<file path="src/rtl/pprm_sbox_pipe.sv">
`timescale 1ns/1ps
// Multi-lane AES S-box / inverse S-box, elastic pipeline; optional tag sideband under PPRM_SBOX_PIPE_TAG_EN.
// Latency STAGES cycles (1..3), one beat per cycle, output always registered.
// Backpressure: stage k loads when empty or when stage k+1 loads; in_ready is the stage-0 load condition.
module pprm_sbox_pipe #(
  parameter int LANES  = 4,
  parameter int STAGES = 3,
  parameter int TAG_W  = 4
) (
  input  logic               clk,
  input  logic               reset,
  input  logic               in_valid,
  output logic               in_ready,
  input  logic [8*LANES-1:0] in_data,
  input  logic               in_dec,
`ifdef PPRM_SBOX_PIPE_TAG_EN
  input  logic [TAG_W-1:0]   in_tag,
  output logic [TAG_W-1:0]   out_tag,
`endif
  output logic               out_valid,
  input  logic               out_ready,
  output logic [8*LANES-1:0] out_data,
  output logic               busy,
  output logic [1:0]         inflight
);

  localparam int W = 8 * LANES;

  if (STAGES < 1 || STAGES > 3 || TAG_W < 1) begin : g_bad_param
    $error("pprm_sbox_pipe: STAGES must be 1..3 and TAG_W >= 1");
  end

  function automatic logic [7:0] gmul(input logic [7:0] a, input logic [7:0] b);
    logic [7:0] p;
    logic [7:0] aa;
    p  = '0;
    aa = a;
    for (int i = 0; i < 8; i++) begin
      if (b[i]) p = p ^ aa;
      aa = {aa[6:0], 1'b0} ^ (aa[7] ? 8'h1b : 8'h00);
    end
    return p;
  endfunction

  function automatic logic [7:0] gsq(input logic [7:0] a);
    return gmul(a, a);
  endfunction

  function automatic logic [7:0] rotl(input logic [7:0] b, input int n);
    return (b << n) | (b >> (8 - n));
  endfunction

  function automatic logic [7:0] pre(input logic [7:0] x, input logic dec);
    return dec ? (rotl(x, 1) ^ rotl(x, 3) ^ rotl(x, 6) ^ 8'h05) : x;
  endfunction

  function automatic logic [7:0] post(input logic [7:0] v, input logic dec);
    return dec ? v : (v ^ rotl(v, 1) ^ rotl(v, 2) ^ rotl(v, 3) ^ rotl(v, 4) ^ 8'h63);
  endfunction

  // x^16 is the conjugate of x over GF(2^4); the norm x^17 lands in the GF(2^4) subfield.
  function automatic logic [7:0] frob(input logic [7:0] a);
    return gsq(gsq(gsq(gsq(a))));
  endfunction

  // Subfield inverse: d^14 for d in GF(2^4), 0 maps to 0.
  function automatic logic [7:0] sub_inv(input logic [7:0] d);
    logic [7:0] d2;
    logic [7:0] d4;
    d2 = gsq(d);
    d4 = gsq(d2);
    return gmul(gmul(gsq(d4), d4), d2);
  endfunction

  logic [STAGES-1:0] vld, ld, uv, en;

  always_comb begin
    ld = '0;
    for (int k = 0; k < STAGES; k++) begin
      ld[k] = out_ready || (((~vld) >> k) != '0);
    end
  end

  assign uv        = STAGES'({vld, in_valid});
  assign en        = ld & uv;
  assign in_ready  = ld[0] & ~reset;
  assign out_valid = vld[STAGES-1];
  assign busy      = |vld;
  assign inflight  = 2'($countones(vld));

  always_ff @(posedge clk) begin
    if (reset) begin
      vld <= '0;
    end else begin
      for (int k = 0; k < STAGES; k++) begin
        if (ld[k]) vld[k] <= uv[k];
      end
    end
  end

  logic [W-1:0] s1_fr, s1_nm, t2_fr, t2_nm, s2_ni, t3_fr, t3_ni, s3_y;
  logic         t2_dec, t3_dec;

  always_comb begin
    s1_fr = '0;
    s1_nm = '0;
    for (int i = 0; i < LANES; i++) begin
      s1_fr[8*i +: 8] = frob(pre(in_data[8*i +: 8], in_dec));
      s1_nm[8*i +: 8] = gmul(pre(in_data[8*i +: 8], in_dec), s1_fr[8*i +: 8]);
    end
  end

  if (STAGES == 3) begin : g_cut1
    logic [W-1:0] r_fr, r_nm;
    logic         r_dec;
    always_ff @(posedge clk) begin
      if (reset) begin
        r_fr  <= '0;
        r_nm  <= '0;
        r_dec <= 1'b0;
      end else if (en[0]) begin
        r_fr  <= s1_fr;
        r_nm  <= s1_nm;
        r_dec <= in_dec;
      end
    end
    assign t2_fr  = r_fr;
    assign t2_nm  = r_nm;
    assign t2_dec = r_dec;
  end else begin : g_nocut1
    assign t2_fr  = s1_fr;
    assign t2_nm  = s1_nm;
    assign t2_dec = in_dec;
  end

  always_comb begin
    s2_ni = '0;
    for (int i = 0; i < LANES; i++) begin
      s2_ni[8*i +: 8] = sub_inv(t2_nm[8*i +: 8]);
    end
  end

  if (STAGES >= 2) begin : g_cut2
    logic [W-1:0] r_fr, r_ni;
    logic         r_dec;
    always_ff @(posedge clk) begin
      if (reset) begin
        r_fr  <= '0;
        r_ni  <= '0;
        r_dec <= 1'b0;
      end else if (en[STAGES-2]) begin
        r_fr  <= t2_fr;
        r_ni  <= s2_ni;
        r_dec <= t2_dec;
      end
    end
    assign t3_fr  = r_fr;
    assign t3_ni  = r_ni;
    assign t3_dec = r_dec;
  end else begin : g_nocut2
    assign t3_fr  = t2_fr;
    assign t3_ni  = s2_ni;
    assign t3_dec = t2_dec;
  end

  // x^-1 = x^16 * (x^17)^-1
  always_comb begin
    s3_y = '0;
    for (int i = 0; i < LANES; i++) begin
      s3_y[8*i +: 8] = post(gmul(t3_ni[8*i +: 8], t3_fr[8*i +: 8]), t3_dec);
    end
  end

  always_ff @(posedge clk) begin
    if (reset) begin
      out_data <= '0;
    end else if (en[STAGES-1]) begin
      out_data <= s3_y;
    end
  end

`ifdef PPRM_SBOX_PIPE_TAG_EN
  logic [TAG_W-1:0] tg [STAGES];
  always_ff @(posedge clk) begin
    if (reset) begin
      for (int k = 0; k < STAGES; k++) tg[k] <= '0;
    end else begin
      if (en[0]) tg[0] <= in_tag;
      for (int k = 1; k < STAGES; k++) begin
        if (en[k]) tg[k] <= tg[k-1];
      end
    end
  end
  assign out_tag = tg[STAGES-1];
`endif

endmodule

</file>
<file path="config.mk">
export PLATFORM = asap7
export DESIGN_NAME = pprm_sbox_pipe
export DESIGN_NICKNAME = d
export VERILOG_FILES = /design/src/rtl/pprm_sbox_pipe.sv
export SDC_FILE = /design/constraint.sdc
export NUM_CORES = 2
export LEC_CHECK = 0
export CAP_MARGIN = 25
export CORE_MARGIN = 1.5
export CORE_UTILIZATION = 35
export CORNER = BC
export CTS_BUF_LIST = BUFx4_ASAP7_75t_R BUFx8_ASAP7_75t_R BUFx16f_ASAP7_75t_R
export DETAILED_ROUTE_END_ITERATION = 10
export DONT_BUFFER_PORTS = 1
export GPL_TIMING_DRIVEN = 0
export PLACE_DENSITY_LB_ADDON = 0.12
export REMOVE_ABC_BUFFERS = 1
export SKIP_CTS_REPAIR_TIMING = 1
export SLEW_MARGIN = 20
export SYNTH_ARGS = -nofsm -noshare
export SYNTH_HDL_FRONTEND = slang
export SYNTH_SLANG_ARGS = --single-unit
</file>
<file path="constraint.sdc">
# times in ps, capacitances in fF
create_clock -name clk -period 1021 [get_ports clk]
set_input_delay 102.1 -clock clk [delete_from_list [all_inputs] [get_ports clk]]
set_output_delay 102.1 -clock clk [all_outputs]
set_load 2 [all_outputs]
</file>
==> flow_metrics.py <==
metrics = {
    "clock_network": {
        "cts_tree": "built",
        "htree_num_levels": 4,
        "cts_sinks": 153,
        "insertion_delay_ps": 64,
        "cts-root-buf": "BUFx8",
        "clk_pin_slew_ps": 11,
        "cts_buffers": 17,
        "clk_path_buf_depth": 2,
    },
    "critical_path": {
        "crit_path_max_fanout": 63,
        "path_class": "primary input to flip-flop",
        "arrival_ps": 954,
        "crit_path_start_kind": "primary input",
        "critPathCaptureType": "flip-flop",
        "required_ps": 1072,
    },
    "layout": {
        "diodes": 0,
        "fin_area_um2": 419,
        "multiInputGateArea_um2": 345,
        "fillers": 5613,
        "layout.cells.non_filler": 3539,
        "drive_gt1_share_pct": 51.4,
        "ff_latch_area_um2": 44.6,
        "synthToLayoutAreaGrowth_pct": 0.726,
        "layout.nets": 3246,
    },
    "yosys": {
        "synthTopCellsByCount": "XNOR2x2, NOR2x1, AND2x2",
        "synth_top_area_share_pct": 33.6,
        "yosysWarnings": 1,
        "async_reset_ff_share_pct": 0,
        "netlist_area_um2": 416,
        "yosysTopAreaCell": "XNOR2x2",
        "synthCells": 3395,
        "synth.distinct_cells": 57,
        "avgSynthCellArea_um2": 0.122,
        "yosys_most_used_dff": "DFFHQNx1",
        "ys_seq_area_share_pct": 10.7,
        "synth_most_common_cell": "XNOR2x2",
        "ys_ff_latch": 153,
        "synth_area_leaders": "XNOR2x2, DFFHQNx1, NOR2x1",
    },
    "global_route": {
        "globalRouteOverflowTotal": 0,
        "grt_pass1_vias": 24900,
        "grt_pass1_wl_um": 13700,
        "grt_max_degree": 64,
        "grt_usage_pct": 7.54,
    },
    "routing": {
        "totalWireLength_um": 8890,
        "dr.pass1.iters": 4,
        "ant_nets": 0,
        "dr_wl_m3_um": 4350,
        "route.m4.wl_um": 423,
        "routedWlPerCell_um": 2.51,
        "vias": 26900,
        "drt-m2-wl_um": 4030,
        "vias_per_cell": 7.59,
        "drc_errors": 0,
        "detail_route.iter0.violations": 536,
        "highest_layer": "M5",
    },
    "floorplan": {
        "fp.dieW_um": 37.5,
        "core_um2": 1180,
        "die_h_um": 37.5,
        "io_pins": 74,
        "start_util_pct": 35.2,
        "dieArea_um2": 1400,
        "rows": 127,
    },
    "timing": {
        "tightest_slew_ps": 206,
        "period_share_pct": 88.5,
        "relSlewSlack_pct": 35.8,
        "hold_viol": 0,
        "rsz0062_at_grt": "false",
        "setup_viol": 0,
        "slew_viol_final": 0,
        "finalSetupTns_ps": 0,
        "skew_ps": 6.04,
        "fin_crit_ps": 903,
        "max_freq_ghz": 1.11,
    },
    "placement": {
        "dp_cells": 3507,
        "gp_congestion": 0.550,
        "portBuffers": 0,
        "dp_hpwl_um": 6770,
        "post_dp_cell_area_um2": 410,
    },
    "min_path": {
        "holdCritPathClass": "flip-flop to flip-flop",
    },
    "job": {
        "cap_violations": 0,
    },
    "status": {
        "outcome": "completed",
    },
}
## registers in the layout (all words and copies together), names as in the netlist
signal and count:
out_data 32, g_cut2.r_ni 32, vld 3, g_cut2.r_fr 32, g_cut1.r_fr 32, g_cut2.r_dec 1, g_cut1.r_nm 20, g_cut1.r_dec 1
## worst paths after layout
| check | cells past startpoint | end | startpoint | slack (ps) |
|---|---|---|---|---|
| worst max register to register | 13 | out_data[29] | g_cut2.r_ni[30] | 611 |
| worst max-delay path | 27 | g_cut1.r_nm[30] | in_dec | 118 |
| worst min register to register | 1 | out_data[20] | out_data[20] | 41 |
| worst min-delay path | 1 | out_data[20] | out_data[20] | 41 |
## critical path: stages
cell,delay (ps)
INVx6,30
AND2x2,33
AO21x1,71
OA211x2,68
OR3x1,26
AND3x2,16
OA21x2,22
OR3x1,41
NAND2x2,27
OA21x2,22
XOR2x2,25
XNOR2x1,53
INVx1,39
OA211x2,31
OR4x1,26
AND3x2,16
OR3x4,34
AO32x1,30
AO21x2,22
NAND3x1,18
AO21x2,22
XOR2x1,17
XNOR2x1,18
XNOR2x1,18
XNOR2x1,18
AO21x1,16
AND2x4,14
## logic make-up (layout without fill, tap and decap cells)
| logic type | after synthesis | after routing | synth area share, % |
|---|---|---|---|
| buf+inv | 394 | 220 | 6.26 |
| xor+xnor | 1040 | 1040 | 40.4 |
| simple gates | 1078 | 1078 | 23.3 |
| fa+ha+maj | 2 | 2 | 0.0806 |
| compound gates | 728 | 728 | 19.2 |
| flops | 153 | 153 | 10.7 |
## cells in the final DEF (no fill, tap or decap), drive strengths merged, types with 4 or more instances in the layout
| cell | count |
|---|---|
| NOR3 | 14 |
| OR3 | 86 |
| AOI211 | 15 |
| AO32 | 19 |
| CKINVDC | 8 |
| NOR2 | 303 |
| AO22 | 22 |
| AO21 | 288 |
| AND2 | 302 |
| AND3 | 83 |
| OA211 | 158 |
| AO211 | 8 |
| OAI22 | 6 |
| NAND3 | 7 |
| OR4 | 17 |
| OAI21 | 29 |
| OA21 | 74 |
| AO221 | 32 |
| OA22 | 4 |
| AND4 | 12 |
| AOI21 | 55 |
| INV | 181 |
| BUF | 31 |
| XNOR2 | 957 |
| OR2 | 80 |
| NAND2 | 171 |
| XOR2 | 83 |
| AOI22 | 8 |
| DFFHQN | 153 |
## layout make-up
type / instances / area share, %
Clock buffer: 20 / 1.50
Clock inverter: 12 / 0.734
Inverter: 177 / 1.89
Multi-Input combinational cell: 2848 / 82.4
Sequential cell: 153 / 10.7
Tap cell: 318 / 2.21
Timing Repair Buffer: 11 / 0.592
## per-layer routing
layer	up-vias	global-route usage (%)
M1	10600	-
M2	15300	18.9
M3	820	15.4
M4	73	1.25
M5	0	0.847
M6	0	0
M7	-	0
## metrics by stage
| step | util [%] | setup WS (ps) | hold WS, ps |
|---|---|---|---|
| finish | 35.5 | 118 | 40.6 |
| global route | 35.5 | 92.1 | 39.9 |
| CTS | 35.5 | 142 | 36.4 |
| detailed placement | 34.7 | 72.8 | 40.5 |
| global placement | 34.4 | 69.8 | 40.2 |
| floorplan | - | 208 | 38.8 |
Power is not shown: default switching activity piles up to over one toggle a cycle in this logic, so the estimate is an artifact.
